<file path="src/rtl/alu_share_arb.sv">
// Round-robin arbiter sharing one combinational ALU between NREQ requesters; result registered.
// 1-cycle latency; all req_ready held low while an unaccepted result sits in the output register.
module alu_share_arb #(
    parameter int NREQ = 2,
    parameter int IDW  = $clog2(NREQ)
) (
    input  logic                 clk,
    input  logic                 rst_n,
    input  logic [NREQ-1:0]      req_valid,
    output logic [NREQ-1:0]      req_ready,
    input  logic [4*NREQ-1:0]    req_aluop,
    input  logic [32*NREQ-1:0]   req_a,
    input  logic [32*NREQ-1:0]   req_b,
    output logic [3:0]           alu_op,
    output logic [31:0]          alu_a,
    output logic [31:0]          alu_b,
    input  logic [31:0]          alu_res,
    output logic                 rsp_valid,
    input  logic                 rsp_ready,
    output logic [31:0]          rsp_res,
    output logic [IDW-1:0]       rsp_id
);

    logic [IDW-1:0] last;
    logic [IDW-1:0] win;
    logic           win_vld;
    logic           can_accept;
    logic           hs;

    assign can_accept = !rsp_valid || rsp_ready;
    assign hs         = win_vld && can_accept;

    // Scan starts just after the last winner and wraps, giving round-robin priority.
    always_comb begin
        int idx;
        idx     = 0;
        win     = '0;
        win_vld = 1'b0;
        for (int k = 1; k <= NREQ; k++) begin
            idx = int'(last) + k;
            if (idx >= NREQ) idx = idx - NREQ;
            if (!win_vld && req_valid[idx]) begin
                win_vld = 1'b1;
                win     = IDW'(idx);
            end
        end
    end

    always_comb begin
        req_ready = '0;
        for (int i = 0; i < NREQ; i++) begin
            req_ready[i] = hs && (win == IDW'(i));
        end
    end

    always_comb begin
        alu_op = '0;
        alu_a  = '0;
        alu_b  = '0;
        if (win_vld) begin
            alu_op = req_aluop[int'(win)*4 +: 4];
            alu_a  = req_a[int'(win)*32 +: 32];
            alu_b  = req_b[int'(win)*32 +: 32];
        end
    end

    always_ff @(posedge clk or negedge rst_n) begin
        if (!rst_n) begin
            rsp_valid <= 1'b0;
            rsp_res   <= '0;
            rsp_id    <= '0;
            last      <= IDW'(NREQ - 1);
        end else if (hs) begin
            rsp_valid <= 1'b1;
            rsp_res   <= alu_res;
            rsp_id    <= win;
            last      <= win;
        end else if (rsp_ready) begin
            rsp_valid <= 1'b0;
        end
    end

endmodule

</file>
<file path="config.mk">
export PLATFORM = ihp-sg13g2
export DESIGN_NAME = alu_share_arb
export DESIGN_NICKNAME = d
export VERILOG_FILES = /design/src/rtl/alu_share_arb.sv
export SDC_FILE = /design/constraint.sdc
export NUM_CORES = 1
export LEC_CHECK = 0
export BUFFER_PORTS_ARGS = -buffer_cell sg13g2_buf_2
export CAP_MARGIN = 20
export CORE_ASPECT_RATIO = 1.75
export CORE_MARGIN = 20
export CORE_UTILIZATION = 35
export DETAILED_ROUTE_END_ITERATION = 7
export HOLD_SLACK_MARGIN = 0.02
export PLACE_DENSITY = 0.83
export RECOVER_POWER = 50
export SYNTH_ARGS = -nofsm -noshare
export SYNTH_HDL_FRONTEND = slang
export SYNTH_SLANG_ARGS = --single-unit
</file>
<file path="constraint.sdc">
create_clock -name clk -period 0.8 [get_ports clk]
set_clock_uncertainty 0.05 [all_clocks]
set_input_delay 0.04 -clock clk [delete_from_list [all_inputs] [get_ports clk]]
set_output_delay 0.04 -clock clk [all_outputs]
set_load 0.01 [all_outputs]
</file>
==> flow_metrics.py, run 1 <==
metrics = {
    "place": {
        "dp.cells": 631,
        "dp_hpwl_mm": 16.9,
        "io_buffers": 276,
        "place_congestion": 0.652,
    },
    "worst_setup_path": {
        "r2r_slack_ns": -0.13,
        "cp-startpoint": "last",
        "critPathCaptureType": "output pin",
        "r2r-end": "rsp_id",
        "startpoint_type": "flop",
        "worstRegToRegCells": 7,
        "worst_ep_required_time_ns": 0.71,
        "cp.arrival_ns": 0.96,
        "cp_max_fo": 8,
        "crit_type": "reg -> out",
        "r2r_start": "last",
    },
    "cells_and_area": {
        "nNetsFinal": 844,
        "fin_cells": 674,
        "area_growth_pct": 92.7,
        "final_common_cell": "buf_2",
        "mostFrequentLayoutCells": "buf_2, inv_1, o21ai_1",
        "antenna_cells": 0,
        "layout-drive-gt1-share_pct": 50.1,
        "fillers": 540,
        "final_util_pct": 70.6,
    },
    "drt": {
        "wl_metal4_um": 916,
        "antenna_left": 0,
        "avgRoutedWirePerCell_um": 30.4,
        "drtIter0Drc": 227,
        "num_vias": 3608,
        "vias_per_cell": 5.35,
        "route.metal3.wl_mm": 7.79,
        "first_pass_iters": 4,
        "finalWirelength_mm": 20.5,
        "drt-metal2-wl_mm": 11.8,
        "drc": 0,
    },
    "hold_path": {
        "worstHoldPathType": "in -> reg",
        "hold_end": "rsp_res[5]",
        "min_from": "alu_res[5]",
        "holdPathStages": 2,
    },
    "power": {
        "powerDensity_mw_per_mm2": 750,
        "swShare_pct": 24.8,
        "p_clk_share_pct": 21.2,
        "power.internal_uw": 4860,
        "seqPwrFrac_pct": 42.0,
        "p_switching_uw": 1600,
        "comb_power_share_pct": 36.8,
        "ir_worst_vdd_mv": 3.95,
        "power_leakage_uw": 0.326,
    },
    "sta": {
        "clock.fmax_ghz": 0.950,
        "hold_viol": 0,
        "fin_ws_ns": -0.253,
        "slew_headroom_pct": 91.1,
        "post-route-period-util_pct": 132,
        "slew_viol_final": 0,
        "period_minus_slack_ns": 1.05,
        "final-setup-viol-count": 103,
        "rsz0062_at_grt": "yes",
        "drv_fanout": 0,
        "tightestPinTransition_ns": 0.222,
    },
    "global_routing": {
        "grt_pass1_vias": 3519,
        "grt_max_degree": 9,
        "antenna_found_initial": 0,
        "grt_pass1_wl_mm": 28.8,
        "gr-usage-all-layers_pct": 11.5,
        "grt.overflow.total": 0,
    },
    "yosys": {
        "synth_seq_area_share_pct": 38.4,
        "synth_fp_nets": 486,
        "synthCells": 313,
        "synth_area_sq_mm": 0.00447,
        "yosys_warnings": 1,
        "yosys_register_bits": 35,
        "avgSynthCellArea_sq_um": 14.3,
        "ys_types": 17,
    },
    "clock_tree": {
        "cts.path.max_buffers": 2,
        "h-tree-depth": 3,
        "clk_pin_slew_ns": 0.03,
        "cts.sinks": 35,
        "cts-buffers-inserted": 9,
        "cts_tree": "done",
        "root_buffer": "buf_8",
        "clock_latency_ns": 0.17,
    },
    "die": {
        "num_rows": 38,
        "ioPinCount": 277,
        "tap_cells": 0,
        "die_h_um": 189,
        "coreArea_sq_mm": 0.0122,
        "fp.dieW_um": 125,
        "initial_utilization_pct": 36.6,
        "fp.dieArea_sq_mm": 0.0238,
    },
    "outcome": {
        "status": "finished, violations left",
        "violations": "setup timing",
    },
    "flow_run": {
        "max-cap-violations": 0,
    },
}
[synthesized netlist by cell type (all sizes together)]
cell type	count	area, sq um
nand3	68	617
a21oi	3	27.2
nand2	2	14.5
inv	70	383
dfrbpq	35	1710
and3	1	12.7
mux2	32	581
buf	27	439
nand2b	1	9.07
nor2	4	36.3
o21ai	69	626
nor2b	1	9.07
[flip-flops by register name (all words and copies together), names as in the netlist]
signal and flops:
last 1, rsp_id 1, rsp_res 32, rsp_valid 1
[worst max-delay path: stages (launching register included)]
cell	delay (ns)
dfrbpq_2	0.19
o21ai_1	0.13
buf_2	0.14
buf_16	0.09
buf_16	0.07
o21ai_1	0.07
buf_2	0.11
[cells by family after synthesis]
kind of cell           after synthesis  share of synthesized area, %
buffers and inverters               97                          18.4
and+or+nand+nor                     77                          15.6
muxes                               32                          13.0
DFF                                 35                          38.4
AOI/OAI and AO/OA                   72                          14.6
[power by group through the flow]
stage	registers, uW	logic (uW)	clock network [uW]
6_report	2710	2380	1370
5_1_grt	2730	2530	1450
4_1_cts	2700	2210	1350
3_5_place_dp	2720	1870	0
3_3_place_gp	2700	1820	0
2_1_floorplan	2750	782	0
[worst max-delay path by stage]
stage                       to  slack (ns)  cells after the start
floorplan           rsp_res[0]       -0.07                      4
global placement     alu_a[17]       -0.09                      6
detailed placement   alu_a[14]       -0.27                      7
CTS                  alu_a[22]       -0.28                      6
global route         alu_a[14]       -0.33                      6
finish               alu_a[30]       -0.25                      6
[through the flow]
stage | total power [uW] | instance area (sq um) | hold slack (ns) | setup WS [ns] | TNS [ns]
6_report | 6460 | 8610 | 0.0188 | -0.253 | -16.88
3_5_place_dp | 4590 | 7300 | 0.179 | -0.266 | -8.12
5_1_grt | 6700 | 8610 | 0.0225 | -0.330 | -22.93
4_1_cts | 6260 | 8310 | 0.0201 | -0.282 | -18.33
2_1_floorplan | 3530 | 4470 | 0.0870 | -0.0679 | -2.04
3_3_place_gp | 4520 | 7280 | 0.178 | -0.0914 | -4.15
[timing repair]
item	4_1_cts	5_1_grt
setup endpoints to repair	103	104
hold endpoints to repair	18	3
setup buffers	5	4
hold buffers	18	3
resized for setup	41	18
pin swaps	6	6
[final cells by class]
type | instances | area, sq um | share of cell area, %
clock buffers | 9 | 212 | 2.46
inverters | 70 | 385 | 4.47
repair buffers | 374 | 4330 | 50.3
flip-flops and latches | 35 | 1720 | 19.9
multi-input cells | 181 | 1940 | 22.5
clock inverters | 5 | 27.2 | 0.316
[per-layer routing]
| layer | part of all wire (%) | GRT usage (%) | vias up |
|---|---|---|---|
| Metal1 | - | - | 1785 |
| Metal2 | 58 | 32.0 | 1694 |
| Metal3 | 38 | 15.5 | 129 |
| Metal4 | 4.5 | 0.430 | 0 |
| Metal5 | 0 | 0 | - |
Note: power is estimated with default switching activity, not from simulation.
==> run 2: changes to the inputs <==
Settings changed: PLACE_DENSITY 0.83 to 0.8, RECOVER_POWER 50 to not set.
==> run 2 against run 1 <==
Combinational power shrank 10%. Clock power is essentially flat. Worst setup slack lost 0.025 ns. Largest power group unchanged. Hold slack gained 0.0026 ns. The flow still finishes with violations (setup timing). Fmax shrank 2.4%. Power shrank 3.9%. Critical path type unchanged. Largest cell class unchanged. Via count grew 0.33%. Utilization shrank 2.4 points.
==> flow_metrics.py, run 2 (same netlist as run 1, synthesis figures left out) <==
metrics = {
    "power": {
        "ir_worst_vdd_mv": 6.63,
        "power_leakage_uw": 0.335,
        "powerDensity_mw_per_mm2": 747,
    },
    "global_routing": {
        "antenna_found_initial": 0,
        "gr-usage-all-layers_pct": 11.1,
        "grt_pass1_vias": 3460,
        "grt.overflow.total": 0,
        "grt_max_degree": 9,
        "grt_pass1_wl_mm": 27.9,
    },
    "worst_setup_path": {
        "worst-path-buf-inv": 3,
        "startpoint_type": "flop",
        "crit_path_top_delay_cell": "dfrbpq_2",
        "slowest_delay_ns": 0.19,
        "crit_type": "reg -> out",
        "cp_max_fo": 7,
        "worstPathCellList": "o21ai_1 -> buf_4 -> buf_4 -> o21ai_1 -> buf_2",
        "r2r_slack_ns": -0.07,
        "worst_ep_required_time_ns": 0.71,
        "cp.arrival_ns": 0.99,
        "critPathCaptureType": "output pin",
        "cp_top_family": "buffers and inverters",
    },
    "clock_tree": {
        "root_buffer": "buf_8",
        "cts_tree": "done",
        "cts-buffers-inserted": 9,
        "cts.sinks": 35,
        "cts.path.max_buffers": 2,
        "clk_pin_slew_ns": 0.03,
        "h-tree-depth": 3,
        "clock_latency_ns": 0.17,
    },
    "sta": {
        "tightestPinTransition_ns": 0.224,
        "slew_headroom_pct": 91.1,
        "period_minus_slack_ns": 1.08,
        "fin_ws_ns": -0.278,
        "post-route-period-util_pct": 135,
        "fin_hold_ws_ns": 0.0214,
        "clock.fmax_ghz": 0.927,
        "final-setup-viol-count": 101,
        "hold_viol": 0,
        "rsz0062_at_grt": "yes",
        "slew_viol_final": 0,
        "drv_fanout": 0,
    },
    "drt": {
        "antenna_left": 0,
        "num_vias": 3620,
        "drc": 0,
        "finalWirelength_mm": 19.8,
        "vias_per_cell": 5.39,
        "first_pass_iters": 4,
        "drtIter0Drc": 251,
        "avgRoutedWirePerCell_um": 29.5,
    },
    "die": {
        "ioPinCount": 277,
        "num_rows": 38,
        "die_h_um": 189,
        "tap_cells": 0,
        "initial_utilization_pct": 36.6,
        "fp.dieArea_sq_mm": 0.0238,
        "fp.dieW_um": 125,
        "coreArea_sq_mm": 0.0122,
    },
    "cells_and_area": {
        "layout-drive-gt1-share_pct": 49.7,
        "final_area_sq_mm": 0.00832,
        "final_common_cell": "buf_2",
        "area_growth_pct": 86.1,
        "fillers": 573,
        "mostFrequentLayoutCells": "buf_2, inv_1, o21ai_1",
        "largest_reg_flops": 32,
        "antenna_cells": 0,
        "nNetsFinal": 842,
        "regMostFlops": "rsp_res",
    },
    "place": {
        "place_congestion": 0.640,
        "placed_cell_area_sq_mm": 0.00720,
        "dp_hpwl_mm": 16.3,
        "io_buffers": 276,
    },
    "outcome": {
        "violations": "setup timing",
        "status": "finished, violations left",
    },
    "hold_path": {
        "worstHoldPathType": "in -> reg",
    },
    "flow_run": {
        "max-cap-violations": 0,
    },
}
==> run 2: worst paths after layout <==
check                           startpoint          end  cells after the start
worst max-delay path                  last     alu_b[7]                      5
worst max register to register   rsp_valid   rsp_res[1]                      5
worst min-delay path            alu_res[8]   rsp_res[8]                      2
max in group asynchronous            rst_n   rsp_res[9]                      2
worst min register to register      rsp_id       rsp_id                      2
min in group asynchronous            rst_n  rsp_res[21]                      1
==> run 2: timing repair <==
| item | 4_1_cts | 5_1_grt |
|---|---|---|
| setup buffers | 4 | 6 |
| resized for setup | 30 | 17 |
| hold buffers | 24 | 3 |
| pin swaps | 4 | 4 |
| setup endpoints to repair | 101 | 102 |
| endpoints found under the hold margin | 24 | 3 |
==> run 2: per-stage QoR <==
stage / std cells / worst slack [ns] / utilization [%] / TNS (ns) / power [uW]
2_1_floorplan: 313 / -0.0679 / - / -2.04 / 3530
3_3_place_gp: 620 / -0.0901 / 58.8 / -4.63 / 4480
3_5_place_dp: 622 / -0.174 / 59.0 / -8.16 / 4540
4_1_cts: 663 / -0.267 / 66.3 / -17.82 / 6080
5_1_grt: 672 / -0.343 / 68.1 / -22.48 / 6460
6_report: 672 / -0.278 / 68.1 / -17.03 / 6210
==> run 2: report_power, final <==
group          internal, uW  switching [uW]
clock network           844             508
registers              2620            96.6
logic                  1200             933
total                  4670            1540
==> run 2: final cells by class <==
class / instances / area, sq um / area share, %
Clock inverter: 5 / 27.2 / 0.327
Sequential cell: 35 / 1720 / 20.7
Multi-Input combinational cell: 181 / 1950 / 23.4
Timing Repair Buffer: 372 / 4030 / 48.4
Inverter: 70 / 383 / 4.60
Clock buffer: 9 / 212 / 2.55
==> run 2: layer usage <==
| layer | track usage (%) | vias to the layer above | routed length (um) |
|---|---|---|---|
| Metal1 | - | 1777 | - |
| Metal2 | 31.8 | 1683 | 11100 |
| Metal3 | 14.3 | 158 | 7370 |
| Metal4 | 0.313 | 2 | 1350 |
| Metal5 | 0 | - | 20 |
==> run 3: changes to the inputs <==
Settings changed: SETUP_SLACK_MARGIN set to 0.4.
==> run 3 against run 2 <==
The run still ends with setup timing unresolved. Combinational power is 9.3% higher. Design area is 1.1% higher. Cell count is 1.9% lower. Worst setup slack better by 0.031 ns. Critical path type unchanged. Critical endpoint is now alu_a[21]. Largest power group unchanged.
==> flow_metrics.py, run 3 (same netlist as run 1, synthesis figures left out) <==
metrics = {
    "outcome": {
        "status": "finished, violations left",
        "violations": "setup timing",
    },
    "worst_setup_path": {
        "slowest_delay_ns": 0.18,
        "worstPathCellList": "o21ai_1 -> buf_2 -> buf_16 -> buf_16 -> o21ai_1 -> buf_2",
        "worst-path-buf-inv": 4,
        "startpoint_type": "flop",
        "critPathCaptureType": "output pin",
        "crit_type": "reg -> out",
        "crit_path_top_delay_cell": "dfrbpq_2",
        "cp_top_family": "buffers and inverters",
        "cp_max_fo": 7,
        "worst_ep_required_time_ns": 0.71,
        "cp.arrival_ns": 0.96,
    },
    "clock_tree": {
        "cts_tree": "done",
        "root_buffer": "buf_8",
        "cts.sinks": 35,
        "h-tree-depth": 3,
        "clock_latency_ns": 0.17,
        "clk_pin_slew_ns": 0.03,
        "cts.path.max_buffers": 2,
        "cts-buffers-inserted": 9,
    },
    "sta": {
        "slew_headroom_pct": 93.8,
        "tightestPinTransition_ns": 0.155,
        "hold_viol": 0,
        "slew_viol_final": 0,
        "period_minus_slack_ns": 1.05,
        "post-route-period-util_pct": 131,
        "fin_hold_ws_ns": 0.0109,
        "clock.fmax_ghz": 0.955,
        "drv_fanout": 0,
        "fin_ws_ns": -0.247,
        "final-setup-viol-count": 103,
        "rsz0062_at_grt": "yes",
    },
    "die": {
        "num_rows": 38,
        "coreArea_sq_mm": 0.0122,
        "fp.dieArea_sq_mm": 0.0238,
        "initial_utilization_pct": 36.6,
        "fp.dieW_um": 125,
        "ioPinCount": 277,
        "tap_cells": 0,
        "die_h_um": 189,
    },
    "drt": {
        "avgRoutedWirePerCell_um": 30.3,
        "first_pass_iters": 4,
        "antenna_left": 0,
        "num_vias": 3434,
        "drtIter0Drc": 216,
        "vias_per_cell": 5.21,
        "drc": 0,
        "finalWirelength_mm": 19.9,
    },
    "hold_path": {
        "worstHoldPathType": "in -> reg",
    },
    "cells_and_area": {
        "nNetsFinal": 829,
        "fin_cells": 659,
        "regMostFlops": "rsp_res",
        "mostFrequentLayoutCells": "buf_2, inv_1, o21ai_1",
        "fillers": 579,
        "final_area_sq_mm": 0.00841,
        "layout-drive-gt1-share_pct": 54.8,
        "largest_reg_flops": 32,
        "final_common_cell": "buf_2",
        "area_growth_pct": 88.1,
        "antenna_cells": 0,
    },
    "global_routing": {
        "grt.overflow.total": 0,
        "use_metal3_pct": 14.5,
        "grt_pass1_vias": 3388,
        "grt_use_metal2_pct": 28.9,
        "gr-usage-all-layers_pct": 10.5,
        "antenna_found_initial": 0,
        "grt_pass1_wl_mm": 26.9,
        "grt.busiest_layer": "Metal2",
        "use_metal4_pct": 0.293,
        "grt_max_degree": 9,
    },
    "place": {
        "place_ws_ns": -0.158,
        "placed_cell_area_sq_mm": 0.00729,
        "io_buffers": 276,
        "dp.cells": 619,
        "place_congestion": 0.631,
        "dp_hpwl_mm": 15.8,
    },
    "power": {
        "total_power_uw": 6470,
        "power_leakage_uw": 0.330,
        "ir_worst_vdd_mv": 8.78,
        "powerDensity_mw_per_mm2": 770,
    },
    "flow_run": {
        "max-cap-violations": 0,
    },
}
-- run 3: cell types whose count changed in the layout (fill, tap and decap cells not counted), moves of 2 or more --
cell,delta
buf_8,+9
buf_4,-2
buf_2,-10
buf_1,+10
buf_16,+7
dlygate4sd3_1,-27
dfrbpq_2,+20
dfrbpq_1,-20
-- run 3: per-stage QoR --
step                      util, %  TNS (ns)
after floorplan                 -     -2.04
after CTS                    65.7    -19.91
after detailed placement     59.7     -8.61
after global routing         68.9    -24.62
final                        68.9    -18.56
after global placement       59.7     -6.75
-- run 3: power breakdown --
group	switching (uW)	internal, uW	total (uW)
logic	970	1370	2340
clock network	504	843	1350
registers	118	2660	2780
total	1590	4880	6470
-- run 3: what timing repair did --
action                     4_1_cts  5_1_grt
setup buffers                   24        2
hold endpoints to repair        22       18
gates cloned                     0        0
setup endpoints to repair      147      139
pin swaps                        5       15
gates resized for setup         40       38
-- run 3: final cells by class --
class | instances | area [sq um] | share of cell area (%)
Clock inverter | 5 | 27.2 | 0.324
Timing Repair Buffer | 359 | 4070 | 48.4
Sequential cell | 35 | 1750 | 20.9
Clock buffer | 9 | 212 | 2.52
Multi-Input combinational cell | 181 | 1960 | 23.3
Inverter | 70 | 388 | 4.62
-- run 3: metal layers --
layer | share of wire, % | routed length, um
Metal5 | 0.035 | 7
Metal4 | 3.8 | 754
Metal3 | 39 | 7740
Metal2 | 57 | 11400
-- run 3: worst reg2reg max path: stages (launching register included) --
cell,delay [ns]
dfrbpq_2,0.20
nor2b_2,0.10
nor2_2,0.10
buf_8,0.12
buf_16,0.08
mux2_1,0.17
-- run 3: final timing paths --
kind | slack (ns) | cells past startpoint | end | from
worst min-delay path | 0.01 | 2 | rsp_res[7] | alu_res[7]
min in group asynchronous | 0.06 | 1 | rsp_res[3] | rst_n
worst min register to register | 0.27 | 1 | rsp_res[20] | rsp_res[20]
worst max register to register | -0.14 | 5 | rsp_res[22] | rsp_valid
worst max-delay path | -0.25 | 6 | alu_a[21] | last
max in group asynchronous | 0.43 | 2 | rsp_res[12] | rst_n
